This design was run with a modified .lib file in place of the original IHP SG13G2 PDK's. Gate delays, capacitances and power were changed (see the excerpt below), so these are not the results of the original IHP SG13G2. The PDK's .lef, .gds and wire RC files are unchanged.

`config.mk`:
```
export PLATFORM = ihp-sg13g2
export DESIGN_NAME = uart_tx
export DESIGN_NICKNAME = d
export VERILOG_FILES = /design/src/rtl/uart_pkg.sv /design/src/rtl/uart_tx_fifo.sv /design/src/rtl/uart_tx.sv
export SDC_FILE = /design/constraint.sdc
export NUM_CORES = 1
export LEC_CHECK = 0
export BUFFER_PORTS_ARGS = -buffer_cell sg13g2_buf_2
export CAP_MARGIN = 20
export CORE_MARGIN = 20
export CORE_UTILIZATION = 25
export CTS_BUF_LIST = sg13g2_buf_16
export CTS_CLUSTER_SIZE = 6
export DETAILED_ROUTE_END_ITERATION = 6
export LIB_FILES = /design/modified/sg13g2_stdcell_typ_1p20V_25C.lib
export SYNTH_ARGS = -nofsm -noshare
export SYNTH_HDL_FRONTEND = slang
export SYNTH_HIERARCHICAL = 1
export SYNTH_SLANG_ARGS = --single-unit
```
`constraint.sdc`:
```
create_clock -name clk_i -period 6.2 [get_ports clk_i]
set_clock_uncertainty 0.1 [all_clocks]
set_input_delay 0 -clock clk_i [delete_from_list [all_inputs] [get_ports clk_i]]
set_output_delay 0 -clock clk_i [all_outputs]
set_load 0.1 [all_outputs]
```
`src/rtl/uart_pkg.sv`:
```
// rtl/uart_pkg.sv - shared UART FSM encoding, bit-period and parity helpers
package uart_pkg;

  typedef enum logic [2:0] {
    IDLE   = 3'd0,
    START  = 3'd1,
    DATA   = 3'd2,
    PARITY = 3'd3,
    STOP   = 3'd4
  } uart_fsm_t;

  localparam int PAR_NONE = 0;
  localparam int PAR_EVEN = 1;
  localparam int PAR_ODD  = 2;

  function automatic int uart_div(input int clk_freq, input int datarate);
    return clk_freq / datarate;
  endfunction

  function automatic logic uart_parity(input logic [7:0] data, input int databits,
                                       input int paritybit);
    logic p;
    p = 1'b0;
    for (int i = 0; i < 8; i++) begin
      if (i < databits) p = p ^ data[i];
    end
    return (paritybit == PAR_ODD) ? ~p : p;
  endfunction

endpackage

```
`src/rtl/uart_tx_fifo.sv`:
```
// rtl/uart_tx_fifo.sv - synchronous transmit FIFO, registered storage, no bypass
module uart_tx_fifo #(
  parameter int DEPTH = 4,
  parameter int WIDTH = 8
) (
  input  logic             clk_i,
  input  logic             rst_i,
  input  logic             push_i,
  input  logic [WIDTH-1:0] data_i,
  input  logic             pop_i,
  output logic [WIDTH-1:0] data_o,
  output logic             full_o,
  output logic             empty_o
);

  localparam int AW = $clog2(DEPTH);

  logic [AW:0]      r_wptr;
  logic [AW:0]      r_rptr;
  logic [WIDTH-1:0] r_mem [DEPTH];
  logic             w_wr;
  logic             w_rd;

  // Pointers carry one extra wrap bit so full and empty are distinguishable.
  assign empty_o = (r_wptr == r_rptr);
  assign full_o  = (r_wptr[AW] != r_rptr[AW]) && (r_wptr[AW-1:0] == r_rptr[AW-1:0]);
  assign w_wr    = push_i & ~full_o;
  assign w_rd    = pop_i & ~empty_o;
  assign data_o  = r_mem[r_rptr[AW-1:0]];

  always_ff @(posedge clk_i) begin
    if (rst_i) begin
      r_wptr <= '0;
      r_rptr <= '0;
    end else begin
      if (w_wr) r_wptr <= r_wptr + 1'b1;
      if (w_rd) r_rptr <= r_rptr + 1'b1;
    end
  end

  always_ff @(posedge clk_i) begin
    if (w_wr) r_mem[r_wptr[AW-1:0]] <= data_i;
  end

endmodule

```
`src/rtl/uart_tx.sv`:
```
// rtl/uart_tx.sv - UART transmitter: byte FIFO in, start/data/parity/stop frames out
module uart_tx
  import uart_pkg::*;
#(
  parameter int    CLK_FREQ   = 100_000_000,
  parameter int    DATARATE   = 9600,
  parameter int    STOPBITS   = 1,
  parameter int    DATABITS   = 8,
  parameter string PARITYBIT  = "NONE",
  parameter int    FIFO_DEPTH = 4
) (
  input  logic       clk_i,
  input  logic       rst_i,
  input  logic [7:0] data_i,
  input  logic       valid_i,
  output logic       ready_o,
  output logic       tx_o,
  output logic       busy_o
);

  localparam int DIV      = uart_div(CLK_FREQ, DATARATE);
  localparam int PAR_MODE = (PARITYBIT == "EVEN") ? PAR_EVEN :
                            (PARITYBIT == "ODD")  ? PAR_ODD  : PAR_NONE;
  localparam int STOP_CYC = STOPBITS * DIV;
  localparam int CW       = $clog2(STOP_CYC);

  if (DIV < 2) begin : g_bad_div
    $error("uart_tx: CLK_FREQ/DATARATE must be at least 2");
  end
  if (DATABITS < 5 || DATABITS > 8) begin : g_bad_databits
    $error("uart_tx: DATABITS must be 5..8");
  end
  if (STOPBITS < 1 || STOPBITS > 2) begin : g_bad_stopbits
    $error("uart_tx: STOPBITS must be 1 or 2");
  end
  if (FIFO_DEPTH < 2 || (FIFO_DEPTH & (FIFO_DEPTH - 1)) != 0) begin : g_bad_depth
    $error("uart_tx: FIFO_DEPTH must be a power of 2, at least 2");
  end

  uart_fsm_t     r_state;
  logic [CW-1:0] r_clk_cnt;
  logic [2:0]    r_bit_cnt;
  logic [7:0]    r_sr;
  logic          r_par;
  logic          r_tx;

  logic          w_full;
  logic          w_empty;
  logic          w_push;
  logic          w_pop;
  logic [7:0]    w_fifo_data;
  logic          w_bit_end;
  logic          w_stop_end;

  assign w_push     = valid_i & ~w_full;
  assign w_bit_end  = (r_clk_cnt == CW'(DIV - 1));
  assign w_stop_end = (r_clk_cnt == CW'(STOP_CYC - 1));
  assign w_pop      = ((r_state == IDLE) || (r_state == STOP && w_stop_end)) && !w_empty;

  uart_tx_fifo #(
    .DEPTH (FIFO_DEPTH),
    .WIDTH (8)
  ) u_fifo (
    .clk_i   (clk_i),
    .rst_i   (rst_i),
    .push_i  (w_push),
    .data_i  (data_i),
    .pop_i   (w_pop),
    .data_o  (w_fifo_data),
    .full_o  (w_full),
    .empty_o (w_empty)
  );

  // r_tx is loaded with the level of the bit being entered, so each level
  // appears on the pin the cycle after the transition that selects it.
  always_ff @(posedge clk_i) begin
    if (rst_i) begin
      r_state   <= IDLE;
      r_clk_cnt <= '0;
      r_bit_cnt <= '0;
      r_sr      <= '0;
      r_par     <= 1'b0;
      r_tx      <= 1'b1;
    end else begin
      case (r_state)
        IDLE: begin
          if (w_pop) begin
            r_sr      <= w_fifo_data;
            r_par     <= uart_parity(w_fifo_data, DATABITS, PAR_MODE);
            r_clk_cnt <= '0;
            r_bit_cnt <= '0;
            r_tx      <= 1'b0;
            r_state   <= START;
          end
        end
        START: begin
          if (w_bit_end) begin
            r_clk_cnt <= '0;
            r_tx      <= r_sr[0];
            r_state   <= DATA;
          end else begin
            r_clk_cnt <= r_clk_cnt + 1'b1;
          end
        end
        DATA: begin
          if (w_bit_end) begin
            r_clk_cnt <= '0;
            if (r_bit_cnt == 3'(DATABITS - 1)) begin
              if (PAR_MODE != PAR_NONE) begin
                r_tx    <= r_par;
                r_state <= PARITY;
              end else begin
                r_tx    <= 1'b1;
                r_state <= STOP;
              end
            end else begin
              r_bit_cnt <= r_bit_cnt + 3'd1;
              r_sr      <= r_sr >> 1;
              r_tx      <= r_sr[1];
            end
          end else begin
            r_clk_cnt <= r_clk_cnt + 1'b1;
          end
        end
        PARITY: begin
          if (w_bit_end) begin
            r_clk_cnt <= '0;
            r_tx      <= 1'b1;
            r_state   <= STOP;
          end else begin
            r_clk_cnt <= r_clk_cnt + 1'b1;
          end
        end
        STOP: begin
          if (w_stop_end) begin
            r_clk_cnt <= '0;
            if (w_pop) begin
              r_sr      <= w_fifo_data;
              r_par     <= uart_parity(w_fifo_data, DATABITS, PAR_MODE);
              r_bit_cnt <= '0;
              r_tx      <= 1'b0;
              r_state   <= START;
            end else begin
              r_state <= IDLE;
            end
          end else begin
            r_clk_cnt <= r_clk_cnt + 1'b1;
          end
        end
        default: begin
          r_state <= IDLE;
          r_tx    <= 1'b1;
        end
      endcase
    end
  end

  assign tx_o    = r_tx;
  assign ready_o = ~w_full;
  assign busy_o  = ~w_empty | (r_state != IDLE);

endmodule

```
`ihp-sg13g2_excerpts/config.mk`:
```
# From ihp-sg13g2/config.mk (excerpt)
# The design's config.mk overrides what is set with ?=.
export DONT_USE_CELLS += \
sg13g2_lgcp_1 \
sg13g2_sighold \
sg13g2_slgcp_1 \
sg13g2_dfrbp_2
export CORE_MARGIN ?= 17.5
export PLACE_DENSITY ?= 0.65
export MIN_ROUTING_LAYER    ?= Metal2
export MAX_ROUTING_LAYER    ?= Metal5
```
`ihp-sg13g2_excerpts/tech.lef`:
```
# From ihp-sg13g2/lef/sg13g2_tech.lef (excerpt)
LAYER Metal2
  TYPE ROUTING ;
  DIRECTION VERTICAL ;
  PITCH 0.48 ;
  WIDTH 0.20 ;
END Metal2
LAYER Metal3
  TYPE ROUTING ;
  DIRECTION HORIZONTAL ;
  PITCH 0.42 ;
  WIDTH 0.20 ;
END Metal3
LAYER Metal4
  TYPE ROUTING ;
  DIRECTION VERTICAL ;
  PITCH 0.48 ;
  WIDTH 0.20 ;
END Metal4
LAYER Metal5
  TYPE ROUTING ;
  DIRECTION HORIZONTAL ;
  PITCH 0.42 ;
  WIDTH 0.20 ;
END Metal5
# From ihp-sg13g2/lef/sg13g2_stdcell.lef (excerpt)
SITE CoreSite
  CLASS CORE ;
  SIZE 0.48 BY 3.78 ;
END CoreSite
```
`ihp-sg13g2_excerpts/setRC.tcl`:
```
# From ihp-sg13g2/setRC.tcl (excerpt)
# kohm/um and pF/um, for estimates until the routed wires are extracted.
set_layer_rc -layer Metal2 -resistance 2.53519E-03 -capacitance 1.69121E-04
set_layer_rc -layer Metal3 -resistance 1.54329E-03 -capacitance 1.82832E-04
set_layer_rc -layer Metal4 -resistance 6.31424E-04 -capacitance 1.66454E-04
set_layer_rc -layer Metal5 -resistance 6.84051E-04 -capacitance 8.57431E-05
set_wire_rc -signal -resistance 2.07259E-03 -capacitance 1.73072E-04
set_wire_rc -clock -resistance 2.48603E-03 -capacitance 1.44812E-04
```
`ihp-sg13g2_excerpts/modified/cells.lib`:
```
/* modified .lib: these are not the original PDK's values */
/* An excerpt, not the whole library; the values are the modified ones that the flow read. It holds,
   for a selection of cell families, the type with the most instances after synthesis. It also
   covers part of the worst setup path after layout. Some of that path's arcs have their delay
   table, with only the index points near the path's slews and loads. Where several tables fit an
   arc's edges, the slowest sets its delay; tables that set no delay on this path are left out. The
   other tables are samples, cut to their first index points. Everything else is left out. */
/* /design/modified/sg13g2_stdcell_typ_1p20V_25C.lib (modified) */
library (sg13g2_stdcell_typ_1p20V_25C) {
  delay_model : table_lookup;
  capacitive_load_unit (1,pf);
  leakage_power_unit : "1pW";
  time_unit : "1ns";
  voltage_unit : "1V";
  nom_voltage : 1.2;
  power_lut_template (POWER_7x7ds1) {
    variable_1 : input_transition_time;
    variable_2 : total_output_net_capacitance;
  }
  lu_table_template (TIMING_DELAY_7x7ds1) {
    variable_1 : input_net_transition;
    variable_2 : total_output_net_capacitance;
  }
  power_lut_template (passive_POWER_7x1ds1) {
    variable_1 : input_transition_time;
  }
  cell (sg13g2_a21oi_1) {
    area : 9.072;
    cell_leakage_power : 152.254;
    pin (Y) {
      direction : "output";
      function : "!((A1*A2)+B1)";
      timing () {
        related_pin : "A1";
        timing_sense : negative_unate;
        timing_type : combinational;
        cell_rise (TIMING_DELAY_7x7ds1) {
          index_1 ("0.0186, 0.0966");
          index_2 ("0.001, 0.0234, 0.039");
          values ( \
            "0.0750563, 0.285925, 0.429978", \
            "0.116236, 0.337859, 0.48259" \
          );
        }
      }
      internal_power () {
        related_pin : "B1";
        rise_power (POWER_7x7ds1) {
          index_1 ("0.0186, 0.0966");
          index_2 ("0.001, 0.0234, 0.039");
          values ( \
            "0.00335127, 0.00401991, 0.00395823", \
            "0.00326244, 0.00364802, 0.00371979" \
          );
        }
      }
    }
    pin (A1) {
      direction : "input";
      capacitance : 0.00346601;
    }
    pin (A2) {
      direction : "input";
      capacitance : 0.00350691;
    }
    pin (B1) {
      direction : "input";
      capacitance : 0.00331003;
    }
  }
  cell (sg13g2_and2_1) {
    area : 9.072;
    cell_leakage_power : 246.322;
    pin (X) {
      direction : "output";
      function : "(A*B)";
    }
    pin (A) {
      direction : "input";
      capacitance : 0.00294937;
    }
    pin (B) {
      direction : "input";
      capacitance : 0.0029419;
    }
  }
  cell (sg13g2_and3_1) {
    area : 12.7008;
    pin (X) {
      direction : "output";
      function : "(A*B*C)";
      timing () {
        related_pin : "A";
        timing_sense : positive_unate;
        timing_type : combinational;
        cell_rise (TIMING_DELAY_7x7ds1) {
          index_1 ("0.174, 0.3294");
          index_2 ("0.039, 0.0648, 0.108");
          values ( \
            "0.520211, 0.660672, 0.894159", \
            "0.590419, 0.730131, 0.963996" \
          );
        }
      }
    }
    pin (A) {
      direction : "input";
      capacitance : 0.00294144;
    }
    pin (B) {
      direction : "input";
      capacitance : 0.00291672;
    }
    pin (C) {
      direction : "input";
      capacitance : 0.00292608;
    }
  }
  cell (sg13g2_buf_1) {
    area : 7.2576;
    cell_leakage_power : 148.928;
    pin (X) {
      direction : "output";
      function : "A";
      timing () {
        related_pin : "A";
        timing_sense : positive_unate;
        timing_type : combinational;
        cell_rise (TIMING_DELAY_7x7ds1) {
          index_1 ("0.0186, 0.0966");
          index_2 ("0.001, 0.0234, 0.039");
          values ( \
            "0.0636172, 0.147603, 0.20338", \
            "0.106207, 0.191012, 0.24688" \
          );
        }
      }
    }
    pin (A) {
      direction : "input";
      capacitance : 0.00228602;
    }
  }
  cell (sg13g2_dfrbpq_1) {
    area : 48.9888;
    cell_leakage_power : 684.091;
    pin (Q) {
      direction : "output";
      function : "IQ";
      timing () {
        related_pin : "CLK";
        timing_sense : non_unate;
        timing_type : rising_edge;
        cell_rise (TIMING_DELAY_7x7ds1) {
          index_1 ("0.0186, 0.0966");
          index_2 ("0.0234, 0.039, 0.0648");
          values ( \
            "0.259221, 0.3099, 0.393988", \
            "0.303851, 0.354667, 0.438336" \
          );
        }
      }
    }
    pin (CLK) {
      direction : "input";
      capacitance : 0.00282507;
      internal_power () {
        rise_power (passive_POWER_7x1ds1) {
          index_1 ("0.0186, 0.0966");
          values ( \
            "0.0171225, 0.0165238" \
          );
        }
      }
    }
    pin (D) {
      direction : "input";
      capacitance : 0.00144801;
    }
    pin (RESET_B) {
      direction : "input";
      capacitance : 0.00518839;
    }
    ff (IQ,IQN) {
      clear : "RESET_B'";
      clocked_on : "CLK";
      next_state : "D";
    }
  }
  cell (sg13g2_inv_1) {
    area : 5.4432;
    cell_leakage_power : 94.5048;
    pin (Y) {
      direction : "output";
      function : "!(A)";
      timing () {
        related_pin : "A";
        timing_sense : negative_unate;
        timing_type : combinational;
        cell_fall (TIMING_DELAY_7x7ds1) {
          index_1 ("0.3294, 0.6408");
          index_2 ("0.001, 0.0234");
          values ( \
            "0.0812395, 0.257607", \
            "0.104859, 0.353177" \
          );
        }
      }
    }
    pin (A) {
      direction : "input";
      capacitance : 0.00240866;
    }
  }
  cell (sg13g2_mux2_1) {
    area : 18.144;
    cell_leakage_power : 539.482;
    pin (X) {
      direction : "output";
      function : "(!S*A0)+(S*A1)";
      timing () {
        related_pin : "S";
        timing_sense : negative_unate;
        timing_type : combinational;
        when : "(A0 * !A1)";
        cell_fall (TIMING_DELAY_7x7ds1) {
          index_1 ("0.3294, 0.6408");
          index_2 ("0.001, 0.0234");
          values ( \
            "0.429661, 0.556345", \
            "0.515361, 0.64209" \
          );
        }
      }
      internal_power () {
        related_pin : "S";
        rise_power (POWER_7x7ds1) {
          index_1 ("0.0186, 0.0966");
          index_2 ("0.001, 0.0234, 0.039");
          values ( \
            "0.00925831, 0.00964652, 0.00967457", \
            "0.00916514, 0.00953366, 0.00959323" \
          );
        }
      }
    }
    pin (A0) {
      direction : "input";
      capacitance : 0.00241908;
    }
    pin (A1) {
      direction : "input";
      capacitance : 0.00250961;
    }
    pin (S) {
      direction : "input";
      capacitance : 0.00439377;
    }
  }
  cell (sg13g2_nand2_1) {
    area : 7.2576;
    cell_leakage_power : 151.117;
    pin (Y) {
      direction : "output";
      function : "!(A*B)";
      timing () {
        related_pin : "A";
        timing_sense : negative_unate;
        timing_type : combinational;
        cell_rise (TIMING_DELAY_7x7ds1) {
          index_1 ("0.0186, 0.0966, 0.174, 0.3294");
          index_2 ("0.001, 0.0234");
          values ( \
            "0.0445273, 0.170246", \
            "0.085663, 0.253845", \
            "0.106191, 0.320084", \
            "0.131976, 0.422743" \
          );
        }
      }
    }
    pin (A) {
      direction : "input";
      capacitance : 0.00242418;
    }
    pin (B) {
      direction : "input";
      capacitance : 0.00250162;
    }
  }
  cell (sg13g2_nor2_1) {
    area : 7.2576;
    cell_leakage_power : 209.796;
    pin (Y) {
      direction : "output";
      function : "!(A+B)";
    }
    pin (A) {
      direction : "input";
      capacitance : 0.0035576;
    }
    pin (B) {
      direction : "input";
      capacitance : 0.0034153;
    }
  }
  cell (sg13g2_nor3_1) {
    area : 9.072;
    pin (Y) {
      direction : "output";
      function : "!(A+B+C)";
      timing () {
        related_pin : "B";
        timing_sense : negative_unate;
        timing_type : combinational;
        cell_rise (TIMING_DELAY_7x7ds1) {
          index_1 ("0.0966, 0.174, 0.3294");
          index_2 ("0.0234, 0.039");
          values ( \
            "0.36764, 0.536312", \
            "0.399914, 0.568686", \
            "0.461528, 0.634446" \
          );
        }
      }
    }
    pin (A) {
      direction : "input";
      capacitance : 0.00352285;
    }
    pin (B) {
      direction : "input";
      capacitance : 0.00353604;
    }
    pin (C) {
      direction : "input";
      capacitance : 0.00339155;
    }
  }
  cell (sg13g2_o21ai_1) {
    area : 9.072;
    cell_leakage_power : 212.755;
    pin (Y) {
      direction : "output";
      function : "!((A1+A2)*B1)";
      timing () {
        related_pin : "A1";
        timing_sense : negative_unate;
        timing_type : combinational;
        cell_rise (TIMING_DELAY_7x7ds1) {
          index_1 ("0.0186, 0.0966");
          index_2 ("0.001, 0.0234, 0.039");
          values ( \
            "0.0768677, 0.257171, 0.380632", \
            "0.109651, 0.294437, 0.418223" \
          );
        }
      }
    }
    pin (A1) {
      direction : "input";
      capacitance : 0.00330412;
    }
    pin (A2) {
      direction : "input";
      capacitance : 0.00327379;
    }
    pin (B1) {
      direction : "input";
      capacitance : 0.00314544;
    }
  }
  cell (sg13g2_or3_1) {
    area : 12.7008;
    cell_leakage_power : 195.077;
    pin (X) {
      direction : "output";
      function : "(A+B+C)";
      timing () {
        related_pin : "A";
        timing_sense : positive_unate;
        timing_type : combinational;
        cell_rise (TIMING_DELAY_7x7ds1) {
          index_1 ("0.0186, 0.0966, 0.174");
          index_2 ("0.001, 0.0234, 0.039");
          values ( \
            "0.0664931, 0.136163, 0.181184", \
            "0.108605, 0.178681, 0.223661", \
            "0.137236, 0.208437, 0.253378" \
          );
        }
      }
    }
    pin (A) {
      direction : "input";
      capacitance : 0.00254235;
    }
    pin (B) {
      direction : "input";
      capacitance : 0.00247708;
    }
    pin (C) {
      direction : "input";
      capacitance : 0.00235502;
    }
  }
  cell (sg13g2_tiehi) {
    area : 7.2576;
    cell_leakage_power : 106.842;
    pin (L_HI) {
      direction : "output";
      function : "1";
    }
  }
  cell (sg13g2_xnor2_1) {
    area : 14.5152;
    cell_leakage_power : 444.069;
    pin (Y) {
      direction : "output";
      function : "!(A^B)";
    }
    pin (A) {
      direction : "input";
      capacitance : 0.00460987;
    }
    pin (B) {
      direction : "input";
      capacitance : 0.00417241;
    }
  }
  cell (sg13g2_xor2_1) {
    area : 14.5152;
    pin (X) {
      direction : "output";
      function : "(A^B)";
      timing () {
        related_pin : "B";
        timing_sense : non_unate;
        timing_type : combinational;
        cell_fall (TIMING_DELAY_7x7ds1) {
          index_1 ("0.174, 0.3294");
          index_2 ("0.001, 0.0234");
          values ( \
            "0.114501, 0.281442", \
            "0.147922, 0.358674" \
          );
        }
      }
    }
    pin (A) {
      direction : "input";
      capacitance : 0.00471112;
    }
    pin (B) {
      direction : "input";
      capacitance : 0.0042112;
    }
  }
}
```
The following results are with the modified .lib, not the original.
Cells and area after synthesis, for the excerpt's cell types
Cells by type
  dfrbpq_1: count 69, area of all instances 3380.2 um^2
  mux2_1: count 41, area of all instances 743.9 um^2
  a21oi_1: count 25, area of all instances 226.8 um^2
  nand2_1: count 25, area of all instances 181.4 um^2
  o21ai_1: count 21, area of all instances 190.5 um^2
  nor2_1: count 18, area of all instances 130.6 um^2
  inv_1: count 17, area of all instances 92.5 um^2
  nor3_1: count 13, area of all instances 117.9 um^2
  buf_1: count 13, area of all instances 94.3 um^2
  xnor2_1: count 10, area of all instances 145.2 um^2
  or3_1: count 8, area of all instances 101.6 um^2
  and2_1: count 6, area of all instances 54.4 um^2
  xor2_1: count 4, area of all instances 58.1 um^2
  tiehi: count 2, area of all instances 14.5 um^2
  and3_1: count 1, area of all instances 12.7 um^2
  types not in the excerpt (17): count 77, area of all instances 1066.8 um^2
  total: count 350, area of all instances 6611.6 um^2

Cell delays on the worst setup path of the routed design
Loads are pin plus wire capacitance. Wire resistance can move a delay away from a plain table lookup.
Start of the path
  path kind: register to register
  clock arrival at the launching flip-flop: 0.2808 ns
Arcs
  dfrbpq_1: arc CLK to Q, transitions rise to rise, input wire delay 0.0000 ns, input transition 0.0315 ns, load 0.0364 pF, cell delay 0.3086 ns
  xor2_1: arc B to X, transitions rise to fall, input wire delay 0.0002 ns, input transition 0.1786 ns, load 0.0135 pF, cell delay 0.2093 ns
  nor3_1: arc B to Y, transitions fall to rise, input wire delay 0.0002 ns, input transition 0.1565 ns, load 0.0325 pF, cell delay 0.4909 ns
  inv_1: arc A to Y, transitions rise to fall, input wire delay 0.0006 ns, input transition 0.5270 ns, load 0.0136 pF, cell delay 0.2208 ns
  nand2_1: arc A to Y, transitions fall to rise, input wire delay 0.0000 ns, input transition 0.1708 ns, load 0.0166 pF, cell delay 0.2528 ns
  and3_1: arc A to X, transitions rise to rise, input wire delay 0.0003 ns, input transition 0.2072 ns, load 0.0452 pF, cell delay 0.5688 ns
  mux2_1: arc S to X, transitions rise to fall, input wire delay 0.0007 ns, input transition 0.3758 ns, load 0.0021 pF, cell delay 0.4487 ns
End of the path
  data arrival time: 2.7827 ns
  data required time: 6.2341 ns
  slack: 3.4515 ns

The following results are with the modified .lib, not the original.
==> metrics <==
status finished with violations; failing checks max-fanout violations; cts repair resizes 0; Final Power 0.00187 W; Post-Syn Area between 6000 and 7000 um2; IO buf count 13; top cells by area, synth dfrbpq_1 (51%), mux2_1 (11%), mux4_1 (4.6%); final setup vio count 0; Fin Hold WS 0.106 ns; CP endpoint kind register; fin area between 8000 and 9000 um2; Initial Utilization 0.257; largest area contributor in the netlist dfrbpq_1; CP peak stage delay around 0.57 ns; Worst Path Buf+Inv 1; clk slew on worst S/H paths 0.03 ns; DIE AREA 41100 um2; non-filler cells, final 469; Slew HR 0.734; critical path required time between 6 and 7 ns; synthesis-stage register bit count 69; number of global-route vias before repair about 2800; Post-Synthesis Cells 350; Layout area overhead 23.9%; share of cells above drive strength 1 0.0832; Via density around 5.8; leakage power 2080 nW; Worst VDD drop 0.00151 V; cell family with most CP delay simple AND/OR/NAND/NOR gates; startpoint type of the worst setup path register; RSZ-0062 raised after global routing false; TritonCTS clock tree done; TritonCTS buffer count 17; initial detailed-routing violation count between 100 and 150; Setup Crit Path Kind register to register; first-pass GRT wire length 17000 um; Die Y 203 um; Clk Latency, worst-skew pair 0.28 ns; Yosys top cell area share 0.511; Tap Cells 0; sequential share of the synthesized area 0.511; WL final between 10000 and 15000 um; CP max FO 8; Worst Hold Class input pin to register; crit share post-route 0.443; Final Critical Period 2.75 ns; # fillers 1664; post-layout net count 471; Final Max Slew Viols 0; Final GP Congestion 0.478; max-fanout violation count 1; Worst Path Arrival 2.78 ns; CTS H-tree depth 4; via count 2698; grt ovf 0; Achievable Freq 364 MHz; measured slew at the worst slew-check pin 0.666 ns; placed cell area about 7200 um2; Ant. Diodes 0; CP Cell Sequence xor2_1 -> nor3_1 -> inv_1 -> nand2_1 -> and3_1 -> mux2_1; placed cell count ~430; Mean Syn Cell Area around 19 um2; max-cap violations 0; final hold violations 0; I/O pins 14; Die Wd 203 um; pwr dens between 200 and 250 nW/um2; CTS Root Cell buf_16; DR DRC count 0; clk buf depth 2; total negative setup slack 0 ns; Core ar. 25800 um2; Yosys warning total 4; Avg WL per Cell 22.1 um; largest net degree at the start of global routing 17; post-synthesis cell type count 32; clock sinks 69; Total GRT Usage 0.0356; drt first pass iters 5; CP max stage cell and3_1; initial antenna violation count 0; FP Rows between 40 and 50; antenna viol nets, final 0; post-detail-place hpwl 7700 um
synth_stat cells (all sizes together):
| master | count |
|---|---|
| a21oi | 25 |
| a221oi | 3 |
| a22oi | 2 |
| and2 | 6 |
| and3 | 1 |
| and4 | 1 |
| buf | 15 |
| dfrbpq | 69 |
| inv | 18 |
| mux2 | 41 |
| mux4 | 8 |
| nand2 | 25 |
| nand2b | 7 |
| nand3 | 15 |
| nand4 | 10 |
| nor2 | 19 |
| nor2b | 11 |
| nor3 | 15 |
| nor4 | 10 |
| o21ai | 21 |
| or2 | 1 |
| or3 | 10 |
| or4 | 1 |
| tiehi | 2 |
| xnor2 | 10 |
| xor2 | 4 |
cell type report:
class                   count  area [um2]  area share
flip-flops and latches     69        3380       0.413
multi-input cells         246        2990       0.365
clock buffers              17         771      0.0941
tie cells                  69         501      0.0611
repair buffers             39         388      0.0474
inverters                  18        99.8      0.0122
clock inverters            11        59.9     0.00731
layer usage:
metal	wire length [um]	track usage
Metal3	4320	0.0529
Metal5	0	0
Metal4	227	0
Metal2	5810	0.0942
kinds of logic after synthesis:
family,after synthesis,synth area share
buffers and inverters,33,0.0338
AND/OR/NAND/NOR,132,0.190
AO/OA/AOI/OAI,51,0.0730
flip-flops,69,0.511
multiplexers,49,0.159
XOR/XNOR,14,0.0307
other,2,0.00220
where the power goes:
part	internal [W]	switching, W	total (W)
combinational	0.0000998	0.0000934	0.000193
sequential	0.00109	0.0000312	0.00113
clock	0.000392	0.000162	0.000555
total	0.00159	0.000286	0.00187
path summary, 6_finish.rpt:
check                     endpoint        startpoint  depth (start not counted)  slack, ns
setup / recovery           r_sr[5]  u_fifo/r_wptr[0]                          6       3.45
hold / removal    u_fifo/r_wptr[0]           valid_i                          5       0.11
setup reg to reg           r_sr[5]  u_fifo/r_wptr[0]                          6       3.45
hold reg to reg       r_bit_cnt[2]      r_bit_cnt[2]                          2       0.31
through the flow:
stage	util	setup WS, ns
floorplan	-	2.84
global placement	0.280	3.61
detailed placement	0.280	3.49
CTS	0.318	3.48
global route	0.318	3.19
finish	0.318	3.45
layout by cell type, fill, tap and decap left out, types with 4 or more instances in the layout:
| cell | count |
|---|---|
| inv_1 | 28 |
| buf_1 | 17 |
| dfrbpq_1 | 69 |
| and2_1 | 6 |
| buf_2 | 13 |
| nor4_1 | 7 |
| nand2_1 | 25 |
| buf_16 | 17 |
| or3_1 | 8 |
| mux2_1 | 41 |
| nand3_1 | 15 |
| nor2_1 | 18 |
| tiehi | 69 |
| mux4_1 | 8 |
| xnor2_1 | 10 |
| o21ai_1 | 21 |
| nor2b_1 | 11 |
| a21oi_1 | 25 |
| nand2b_1 | 7 |
| xor2_1 | 4 |
| nand4_1 | 10 |
| dlygate4sd3_1 | 9 |
| nor3_1 | 13 |
worst reg2reg max path, delay by kind of cell, from the launching register on:
| kind | cells | stage delay [ns] |
|---|---|---|
| buffers and inverters | 1 | 0.22 |
| flip-flops | 1 | 0.31 |
| AND/OR/NAND/NOR | 3 | 1.31 |
| multiplexers | 1 | 0.45 |
| XOR/XNOR | 1 | 0.21 |
state kept, by name, indices dropped and copies added (netlist names), named ones only:
| signal | count |
|---|---|
| r_bit_cnt | 3 |
| r_state | 3 |
| r_sr | 8 |
| u_fifo/r_rptr | 3 |
| tx_o | 1 |
| u_fifo/r_wptr | 3 |
| r_clk_cnt | 14 |
| u_fifo/r_mem | 32 |
timing repair:
action	in CTS	in global routing
hold buffers	9	0
setup buffers	0	0
endpoints found under the hold margin	35	0
setup endpoints to repair	0	0
No activity file was read; power rests on OpenSTA's default activity.
